## src/rtl/digit_font_pkg.sv

```systemverilog
// Seven-segment digit font shared by the glyph ROMs: geometry, row masks and
// the per-digit segment table.
package digit_font_pkg;

  localparam int ROWS    = 9;
  localparam int COLS    = 16;
  localparam int GLYPH_W = ROWS * COLS;

  localparam logic [COLS-1:0] H_ROW = 16'h0FF0;
  localparam logic [COLS-1:0] L_COL = 16'h0800;
  localparam logic [COLS-1:0] R_COL = 16'h0010;

  localparam int NUM_DIGITS = 10;

  // Entry bits are {a,b,c,d,e,f,g}; concatenation lists digit 9 first.
  localparam logic [NUM_DIGITS-1:0][6:0] SEG_TBL = {
    7'h7B, 7'h7F, 7'h70, 7'h5F, 7'h5B,
    7'h33, 7'h79, 7'h6D, 7'h30, 7'h7E
  };

  function automatic logic [6:0] digit_segs(input logic [4:0] v);
    logic [6:0] s;
    s = '0;
    if (v < 5'(NUM_DIGITS)) s = SEG_TBL[v[3:0]];
    return s;
  endfunction

endpackage

```

## src/rtl/seg_to_rows.sv

```systemverilog
// Combinational segment-to-bitmap expansion; one row slice per generate lane.
module seg_to_rows
  import digit_font_pkg::*;
(
  input  logic [6:0]         segs,
  output logic [GLYPH_W-1:0] glyph
);

  logic seg_a, seg_b, seg_c, seg_d, seg_e, seg_f, seg_g;
  assign {seg_a, seg_b, seg_c, seg_d, seg_e, seg_f, seg_g} = segs;

  for (genvar r = 0; r < ROWS; r++) begin : g_row
    localparam logic IS_TOP = (r == 0);
    localparam logic IS_MID = (r == 4);
    localparam logic IS_BOT = (r == ROWS - 1);
    localparam logic UPPER  = (r <= 4);
    localparam logic LOWER  = (r >= 4);

    logic [COLS-1:0] row;

    // Row 4 is shared by the upper and lower vertical segments.
    assign row = ({COLS{seg_a & IS_TOP}} & H_ROW)
               | ({COLS{seg_g & IS_MID}} & H_ROW)
               | ({COLS{seg_d & IS_BOT}} & H_ROW)
               | ({COLS{seg_f & UPPER }} & L_COL)
               | ({COLS{seg_b & UPPER }} & R_COL)
               | ({COLS{seg_e & LOWER }} & L_COL)
               | ({COLS{seg_c & LOWER }} & R_COL);

    assign glyph[GLYPH_W-1-COLS*r -: COLS] = row;
  end

endmodule

```

## src/rtl/level_digit_rom.sv

```systemverilog
// Registered digit glyph ROM: level_num -> 9x16 bitmap, one-cycle latency,
// values above 9 render blank.
module level_digit_rom
  import digit_font_pkg::*;
(
  input  logic               clk,
  input  logic               rst_n,
  input  logic [4:0]         level_num,
  output logic [GLYPH_W-1:0] data
);

  logic [6:0]         segs;
  logic [GLYPH_W-1:0] glyph;

  assign segs = digit_segs(level_num);

  seg_to_rows u_seg_to_rows (
    .segs  (segs),
    .glyph (glyph)
  );

  always_ff @(posedge clk or negedge rst_n) begin
    if (!rst_n) data <= '0;
    else        data <= glyph;
  end

endmodule

```

## config.mk

```make
export PLATFORM = asap7
export DESIGN_NAME = level_digit_rom
export DESIGN_NICKNAME = d
export VERILOG_FILES = /design/src/rtl/digit_font_pkg.sv /design/src/rtl/seg_to_rows.sv /design/src/rtl/level_digit_rom.sv
export SDC_FILE = /design/constraint.sdc
export NUM_CORES = 1
export LEC_CHECK = 0
export CAP_MARGIN = 10
export CELL_PAD_IN_SITES_DETAIL_PLACEMENT = 1
export CELL_PAD_IN_SITES_GLOBAL_PLACEMENT = 2
export CORE_MARGIN = 1
export CORE_UTILIZATION = 29
export CORNER = BC
export CTS_BUF_LIST = BUFx8_ASAP7_75t_R BUFx16f_ASAP7_75t_R
export CTS_CLUSTER_SIZE = 28
export DETAILED_ROUTE_END_ITERATION = 8
export DONT_BUFFER_PORTS = 1
export GPL_TIMING_DRIVEN = 0
export PLACE_DENSITY = 0.84
export REMOVE_ABC_BUFFERS = 1
export SLEW_MARGIN = 5
export SYNTH_ARGS = -nofsm -noshare
export SYNTH_HDL_FRONTEND = slang
export SYNTH_SLANG_ARGS = --single-unit
```

## constraint.sdc

```tcl
# times in ps, capacitances in fF
create_clock -name clk -period 100 [get_ports clk]
set_input_delay 0 -clock clk [delete_from_list [all_inputs] [get_ports clk]]
set_output_delay 0 -clock clk [all_outputs]
set_load 1 [all_outputs]
```

==> run_results.csv, run 1 <==
group,metric,value,unit
timing,setup_tns,0,ps
status,outcome,"finished, final reports clean",
synth,ys_types,21,
power,swShare,0.316,
power,switchingPower,154,uW
global_routing,grt-ovfl-total,0,
setup_path,cpMostUsedCell,"BUFx2",
detailed_routing,drt_iter0_markers,12,
setup_path,critPathTopFamily,"buffers and inverters",
hold_path,min_to,"data[75]",
hold_path,hold_path_depth,3,
floorplanning,io_pins,151,
synth,synth-async-reset-ratio,1.00,
floorplanning,fp-row-count,29,
placed_design,pre_cts_ws,25.9,ps
detailed_routing,vias,1021,
floorplanning,core-area,61.7,sq um
clocking,clockRootBuffer,"BUFx8",
setup_path,start_kind,"input pin",
final_layout,largest_register_ffs,10,
floorplanning,die_h,9.94,um
timing,drv_slew,0,
setup_path,end_kind,"register",
hold_path,hold_path.class,"in2reg",
global_routing,grt_usage,0.0383,
setup_path,crit_cells,6,
detailed_routing,first_pass_iters,2,
timing,setup_ws,5.65,ps
synth,yosys-top-cells-count,"BUFx2 (135), INVx1 (11), DFFASRHQNx1 (10)",
timing,period_needed,94.3,ps
synth,netlist_top_cells_area,"BUFx2 (54%), DFFASRHQNx1 (21%), AO21x1 (2.9%), INVx1 (2.6%), AOI21x1 (2.6%)",
hold_path,min_from,"level_num[1]",
clocking,cts_buffers,3,
timing,hold_viol_final,0,
synth,synth_ff_type,"DFFASRHQNx1",
synth,synth_largest_area_cell,"BUFx2",
power,p_clk_frac,0.483,
final_layout,area_growth,-8.38,%
setup_path,worst-path-buf-inv,3,
flow_run,max_cap_viol_count,0,
clocking,clk_pin_slew,8,ps
timing,max_freq,10.6,GHz
placed_design,dp_hpwl,287,um
synth,ys_warn_count,1,
floorplanning,die_x,9.94,um
power,power_leakage,0.00475,uW
final_layout,largest-register,"data",
clocking,cts_max_path_buffers,2,
detailed_routing,drt-wirelength-per-cell,1.32,um
power,intPower,334,uW
setup_path,arrival,113,ps
setup_path,cp_slowest_cell,"OR2x2",
synth,yosysTopAreaCellShare,0.539,
placed_design,dpl-instance-area,14.6,sq um
power,power_density,29100,nW/um^2
detailed_routing,detail-route-antenna-nets,0,
synth,syn_area,18.3,sq um
floorplanning,die_area,98.7,sq um
final_layout,finish.instance_area,16.7,sq um
final_layout,nNetsFinal,203,
detailed_routing,route.detailed.drc,0,
timing,finalCritPeriodShare,0.943,
final_layout,drive_gt1_frac,0.174,
setup_path,worstPathRequired,118,ps
clocking,tritoncts,"built",
detailed_routing,routed_wl,334,um
power,combPwrFrac,0.269,
global_routing,grt_max_degree,15,
timing,max_slew_margin,0.862,
power,finalPower,487,uW
synth,synth.most_common_cell,"BUFx2",
synth,avgSynthCellArea,0.0932,sq um
clocking,post-cts-setup-buffers,0,
placed_design,gp_congestion,0.489,
global_routing,grt_first_pass_wirelength,476,um
synth,synth_cells,196,
setup_path,path_max_fanout,14,
power,pwr-share-seq,0.248,
setup_path,critPathMaxStageDelay,31,ps
synth,ys_ff_latch,10,
timing,worst_slew_pin_slew,44.3,ps
global_routing,first_global_vias,987,
setup_path,path_cells,"BUFx2 -> OR2x2 -> AO21x1 -> BUFx2 -> AOI21x1 -> BUFx2",
final_layout,top_regs,"data x10",
clocking,htree_levels,1,
detailed_routing,avgViaCountPerCell,4.04,
synth,ys_seq_area_frac,0.208,
setup_path,path_class,"in2reg",
power,max-vdd-ir-drop,4.65,mV
placed_design,io_buffers,0,
clocking,cts_sinks,10,
timing,grt_setup_unrepaired,"no",
timing,setup_viol,0,
final_layout,antenna_cells,0,
floorplanning,floorplan.initialDensity,0.296,
==> how the worst max path moves through the flow <==
stage | from | slack [ps] | endpoint
4_1_cts | data[11] | 3 | data[7]
5_1_grt | level_num[2] | 2 | data[138]
6_report | level_num[2] | 6 | data[138]
3_3_place_gp | level_num[2] | 26 | data[11]
2_1_floorplan | level_num[1] | 31 | data[11]
3_5_place_dp | level_num[1] | 26 | data[11]
==> power by group through the flow <==
stage	registers, uW	logic, uW	clock network, uW
floorplan	122	86.0	0
global placement	122	89.5	0
detailed placement	122	89.8	0
CTS	121	126	239
global route	121	142	244
finish	121	131	236
==> placed cells by master (no fill, tap or decap) <==
cell | Yosys | layout
TIELOx1 | 1 | 108
BUFx2 | 135 | 19
INVx1 | 11 | 10
DFFASRHQNx1 | 10 | 10
TIEHIx1 | 1 | 10
AO21x1 | 6 | 6
AOI21x1 | 4 | 4
NOR2x1 | 4 | 4
OA21x2 | 4 | 4
NAND2x1 | 4 | 4
BUFx8 | 0 | 4
OAI21x1 | 3 | 3
INVx2 | 1 | 2
OA211x2 | 2 | 2
OR2x2 | 1 | 1
AOI221x1 | 1 | 1
AOI211x1 | 1 | 1
XNOR2x2 | 1 | 1
OA22x2 | 1 | 1
==> routing by layer <==
metal  GRT usage  share of wire  routed length (um)
M7             0              0                   0
M6             0              0                   0
M5        0.0349           0.15                  51
M4        0.0335           0.19                  64
M3        0.0673           0.42                 139
M2        0.0569           0.24                  79
==> through the flow <==
step	utilization	hold WS, ps	std cells
3_3_place_gp	0.237	-16.7	230
5_1_grt	0.271	3.67	253
6_report	0.271	2.61	253
2_1_floorplan	-	-16.9	172
4_1_cts	0.271	2.14	253
3_5_place_dp	0.237	-16.8	230
==> kinds of logic (layout without fill, tap and decap cells) <==
kind of cell           count (synthesis)  after routing  synth area share
flip-flops                            10             10             0.208
AO/OA/AOI/OAI                         22             22             0.137
XOR/XNOR                               1              1           0.00878
other                                  2            118           0.00479
AND/OR/NAND/NOR                        9              9            0.0431
buffers and inverters                152             35             0.599
==> final cells by class <==
class                           instances  area (sq um)
Clock buffer                            4         0.700
Fill cell                             433          45.0
Inverter                               12         0.554
Multi-Input combinational cell         32          3.46
Sequential cell                        10          3.79
Tap cell                               58          1.69
Tie cell                              118          5.16
Timing Repair Buffer                   19          1.39
==> repair_timing <==
item | in CTS | in global routing
endpoints found under the hold margin | 20 | 0
gates resized for setup | 0 | 1
endpoints found under the setup margin | 0 | 7
hold buffers | 19 | 0
(Power assumes the default switching activity.)
==> run 2, diff against run 1 <==
--- a/config.mk
+++ b/config.mk
@@ -9,14 +9,14 @@
 export CELL_PAD_IN_SITES_DETAIL_PLACEMENT = 1
 export CELL_PAD_IN_SITES_GLOBAL_PLACEMENT = 2
 export CORE_MARGIN = 1
-export CORE_UTILIZATION = 29
+export CORE_UTILIZATION = 26
 export CORNER = BC
 export CTS_BUF_LIST = BUFx8_ASAP7_75t_R BUFx16f_ASAP7_75t_R
 export CTS_CLUSTER_SIZE = 28
 export DETAILED_ROUTE_END_ITERATION = 8
 export DONT_BUFFER_PORTS = 1
 export GPL_TIMING_DRIVEN = 0
-export PLACE_DENSITY = 0.84
+export PLACE_DENSITY = 0.8
 export REMOVE_ABC_BUFFERS = 1
 export SLEW_MARGIN = 5
 export SYNTH_ARGS = -nofsm -noshare
==> constraint.sdc (replaced) <==
# times in ps, capacitances in fF
create_clock -name clk -period 80 [get_ports clk]
set_input_delay 0 -clock clk [delete_from_list [all_inputs] [get_ports clk]]
set_output_delay 0 -clock clk [all_outputs]
set_load 1 [all_outputs]
==> run_results.csv, run 2 (synthesis gave the netlist of run 1 again) <==
group,metric,value,unit
timing,setup_ws,-10.5,ps
power,power_leakage,0.00519,uW
final_layout,final_cell_mix,"TIELOx1 (108), BUFx2 (20), DFFASRHQNx1 (10), TIEHIx1 (10), INVx2 (9)",
detailed_routing,drt_iter0_markers,7,
final_layout,top_regs,"data x10",
final_layout,drive_gt1_frac,0.227,
clocking,clockRootBuffer,"BUFx8",
final_layout,largest-register,"data",
status,violations,"hold timing, setup timing",
floorplanning,floorplan.initialDensity,0.271,
final_layout,area_growth,-5.67,%
final_layout,largest_register_ffs,10,
timing,worst_slew_pin_slew,42.9,ps
final_layout,antenna_cells,0,
setup_path,arrival,91,ps
clocking,tritoncts,"built",
final_layout,fin_cells,258,
final_layout,nNetsFinal,207,
detailed_routing,routed-wl-m3,140,um
power,switchingPower,190,uW
placed_design,pre_cts_ws,5.95,ps
detailed_routing,route.detailed.drc,0,
setup_path,path_class,"reg2out",
detailed_routing,vias,1014,
power,pwr-share-seq,0.274,
setup_path,end_kind,"output port",
final_layout,fill_cells,460,
status,outcome,"finished, violations left",
timing,setup_viol,34,
hold_path,hold_path.class,"in2reg",
setup_path,path_max_fanout,7,
detailed_routing,wl_m2,106,um
timing,fin_hold_ws,-1.33,ps
timing,drv_slew,0,
timing,grt_setup_unrepaired,"yes",
clocking,post-cts-setup-buffers,0,
final_layout,seq_area,3.79,sq um
clocking,clk_pin_slew,8,ps
detailed_routing,top_layer,"M5",
global_routing,grt_usage,0.0365,
detailed_routing,route.m4.wl,53,um
floorplanning,io_pins,151,
setup_path,path_cells,"INVx2",
power,swShare,0.339,
global_routing,grt-ovfl-total,0,
placed_design,dp_hpwl,290,um
final_layout,fin_util,0.256,
floorplanning,die_x,10.4,um
detailed_routing,avgViaCountPerCell,3.93,
placed_design,gp_congestion,0.497,
placed_design,dp.cells,232,
power,combPwrFrac,0.309,
power,max-vdd-ir-drop,4.68,mV
global_routing,grt_max_degree,13,
power,p_clk_frac,0.418,
timing,hold_viol_final,3,
floorplanning,core-area,67.4,sq um
placed_design,io_buffers,0,
power,power_density,32500,nW/um^2
hold_path,hold_path_depth,3,
floorplanning,die_h,10.4,um
final_layout,multi_input_area,3.54,sq um
timing,max_slew_margin,0.866,
timing,max_freq,11.0,GHz
clocking,cts_sinks,10,
setup_path,start_kind,"register",
clocking,htree_levels,1,
clocking,cts_max_path_buffers,2,
setup_path,worst-path-buf-inv,1,
detailed_routing,detail-route-antenna-nets,0,
setup_path,crit_cells,1,
power,intPower,369,uW
detailed_routing,first_pass_iters,2,
timing,period_needed,90.5,ps
global_routing,first_global_vias,1031,
detailed_routing,routed_wl,345,um
floorplanning,fp-row-count,30,
global_routing,grt_first_pass_wirelength,498,um
setup_path,cp_slowest_cell,"DFFASRHQNx1",
clocking,cts_buffers,3,
flow_run,max_cap_viol_count,0,
floorplanning,die_area,108,sq um
detailed_routing,drt-wirelength-per-cell,1.34,um
setup_path,worstPathRequired,80,ps
setup_path,critPathMaxStageDelay,41,ps
timing,finalCritPeriodShare,1.13,
setup_path,critPathTopFamily,"flip-flops",
final_layout,mostFrequentLayoutCell,"TIELOx1",
run 2: stage by stage:
step	setup TNS (ps)	hold WS, ps	total power, uW	instance area (sq um)
after floorplan	0	-16.9	260	12.9
after global placement	0	-16.7	265	14.7
after detailed placement	0	-16.7	265	14.7
after CTS	-273	0.208	549	16.9
after global routing	-339	0.140	584	17.2
final	-248	-1.33	559	17.2
run 2: metal layers:
layer,vias up,GRT usage
M1,348,-
M2,429,0.0640
M3,155,0.0622
M4,82,0.0238
M5,0,0.0329
M6,0,0
M7,-,0
run 2: area by class of cell:
cell class	count	share of cell area
inverter	12	0.0398
tap	60	0.102
tie	118	0.299
sequential	10	0.220
multi-input combinational	32	0.206
timing repair buffer	23	0.103
clock buffer	3	0.0305
run 2: what timing repair did:
action,CTS,global route
hold buffers,21,2
endpoints found under the setup margin,34,38
hold endpoints to repair,20,2
pin swaps,0,1
gates resized for setup,8,8
run 2: final timing paths:
path                         startpoint   endpoint  slack [ps]
max                            data[11]    data[6]         -11
min                        level_num[2]   data[11]          -1
max in group asynchronous         rst_n   data[59]          68
min in group asynchronous         rst_n  data[138]           2
run 2: power by group through the flow:
stage / logic (uW) / clock network, uW / registers [uW]
6_report: 173 / 234 / 153
2_1_floorplan: 107 / 0 / 153
3_5_place_dp: 112 / 0 / 153
3_3_place_gp: 112 / 0 / 153
5_1_grt: 187 / 243 / 154
4_1_cts: 161 / 235 / 153
==> run 3, diff against run 2 <==
--- a/config.mk
+++ b/config.mk
@@ -17,7 +17,6 @@
 export DONT_BUFFER_PORTS = 1
 export GPL_TIMING_DRIVEN = 0
 export PLACE_DENSITY = 0.8
-export REMOVE_ABC_BUFFERS = 1
 export SLEW_MARGIN = 5
 export SYNTH_ARGS = -nofsm -noshare
 export SYNTH_HDL_FRONTEND = slang
==> run_results.csv, run 3 (synthesis gave the netlist of run 1 again) <==
group,metric,value,unit
setup_path,cp_slowest_cell,"DFFASRHQNx1",
timing,period_needed,105,ps
setup_path,worstPathRequired,80,ps
power,max-vdd-ir-drop,6.43,mV
detailed_routing,drt-wirelength-per-cell,1.13,um
timing,drv_slew,0,
clocking,post-cts-setup-buffers,0,
detailed_routing,route.detailed.drc,0,
setup_path,path_max_fanout,7,
clocking,tritoncts,"built",
floorplanning,fp-row-count,30,
detailed_routing,first_pass_iters,2,
global_routing,grt_usage,0.0493,
placed_design,dp.cells,372,
status,outcome,"finished, violations left",
setup_path,path_class,"reg2out",
final_layout,antenna_cells,0,
timing,grt_setup_unrepaired,"yes",
hold_path,hold_path.class,"in2reg",
clocking,cts_sinks,10,
setup_path,start_kind,"register",
detailed_routing,routed_wl,439,um
timing,max_slew_margin,0.879,
timing,worst_slew_pin_slew,38.8,ps
global_routing,top_usage_layer,"M3",
global_routing,first_global_vias,1422,
global_routing,globalRoutem2Util,0.0881,
final_layout,largest-register,"data",
setup_path,critPathTopFamily,"flip-flops",
flow_run,max_cap_viol_count,0,
power,p_clk_frac,0.319,
setup_path,worst-path-buf-inv,2,
clocking,htree_levels,1,
detailed_routing,detail-route-antenna-nets,0,
global_routing,grt-ovfl-total,0,
status,violations,"setup timing",
final_layout,area_growth,48.4,%
final_layout,final_cell_mix,"BUFx2 (130), TIELOx1 (108), BUFx3 (22)",
power,finalPower,715,uW
timing,max_freq,9.56,GHz
floorplanning,die_area,108,sq um
power,power_leakage,0.0142,uW
final_layout,largest_register_ffs,10,
final_layout,top_regs,"data x10",
power,combPwrFrac,0.466,
setup_path,arrival,105,ps
power,power_density,26300,nW/um^2
final_layout,mostFrequentLayoutCell,"BUFx2",
final_layout,fill_cells,563,
clocking,clockRootBuffer,"BUFx8",
detailed_routing,drt_iter0_markers,3,
power,pwr-share-seq,0.215,
placed_design,gp_congestion,0.513,
timing,hold_viol_final,0,
placed_design,io_buffers,0,
placed_design,dp_hpwl,412,um
power,intPower,493,uW
power,swShare,0.310,
clocking,cts_max_path_buffers,2,
clocking,clk_pin_slew,8,ps
detailed_routing,vias,1438,
global_routing,grt_use_m3,0.0982,
setup_path,critPathMaxStageDelay,41,ps
floorplanning,die_h,10.4,um
floorplanning,floorplan.initialDensity,0.271,
floorplanning,io_pins,151,
global_routing,m4_usage,0.0201,
timing,setup_viol,34,
global_routing,grt_first_pass_wirelength,681,um
power,switchingPower,221,uW
floorplanning,core-area,67.4,sq um
detailed_routing,avgViaCountPerCell,3.69,
timing,setup_ws,-24.6,ps
final_layout,fin_cells,390,
final_layout,drive_gt1_frac,0.533,
setup_path,end_kind,"output port",
setup_path,path_cells,"INVx2 -> BUFx2",
final_layout,nNetsFinal,339,
floorplanning,die_x,10.4,um
clocking,cts_buffers,3,
timing,finalCritPeriodShare,1.31,
global_routing,grt_max_degree,11,
[run 3: cell count changes in the layout (fill, tap and decap cells not counted), sizes merged]
cell	delta
BUF	+132
[run 3: path summary, 6_finish.rpt]
check | start | endpoint | cells after the start
min | level_num[2] | data[138] | 4
max in group asynchronous | rst_n | data[74] | 4
min in group asynchronous | rst_n | data[138] | 4
max | data[11] | data[9] | 2
[run 3: layout make-up]
class	instances	area (sq um)	area share
Tie cell	118	5.16	0.190
Inverter	12	0.656	0.0242
Buffer	140	10.7	0.394
Clock buffer	3	0.525	0.0194
Sequential cell	10	3.79	0.140
Timing Repair Buffer	15	1.09	0.0403
Tap cell	60	1.75	0.0645
Multi-Input combinational cell	32	3.46	0.127
[run 3: tightest hold or removal path, delay by kind of cell]
family / cells / cell delay, ps
AOI/OAI and AO/OA: 2 / 19
buffers and inverters: 1 / 12
and+or+nand+nor: 1 / 11
[run 3: what timing repair did]
| action | CTS | global route |
|---|---|---|
| gates resized for setup | 28 | 0 |
| setup endpoints to repair | 35 | 36 |
| endpoints found under the hold margin | 20 | 0 |
| hold buffers | 15 | 0 |
[run 3: power groups by stage]
| stage | Sequential, uW | Combinational (uW) | Clock (uW) |
|---|---|---|---|
| floorplan | 153 | 279 | 0 |
| global placement | 153 | 290 | 0 |
| detailed placement | 153 | 291 | 0 |
| CTS | 154 | 325 | 231 |
| global route | 154 | 356 | 240 |
| finish | 153 | 333 | 228 |
[run 3: layer usage]
metal	vias up	routed length, um
M7	-	0
M3	155	203
M6	0	0
M4	93	42
M5	0	52
M1	612	-
M2	578	140
[run 3: metrics by stage]
| step | TNS, ps | instance area, sq um | util | setup slack, ps | hold slack, ps |
|---|---|---|---|---|---|
| global placement | -2.34 | 25.1 | 0.373 | -2.34 | -16.6 |
| finish | -577 | 27.1 | 0.403 | -24.6 | 1.19 |
| floorplan | 0 | 23.3 | - | 1.75 | -16.9 |
| detailed placement | -3.52 | 25.1 | 0.373 | -3.52 | -16.6 |
| global route | -684 | 27.1 | 0.403 | -27.4 | 2.10 |
| CTS | -614 | 27.1 | 0.403 | -25.8 | 1.07 |
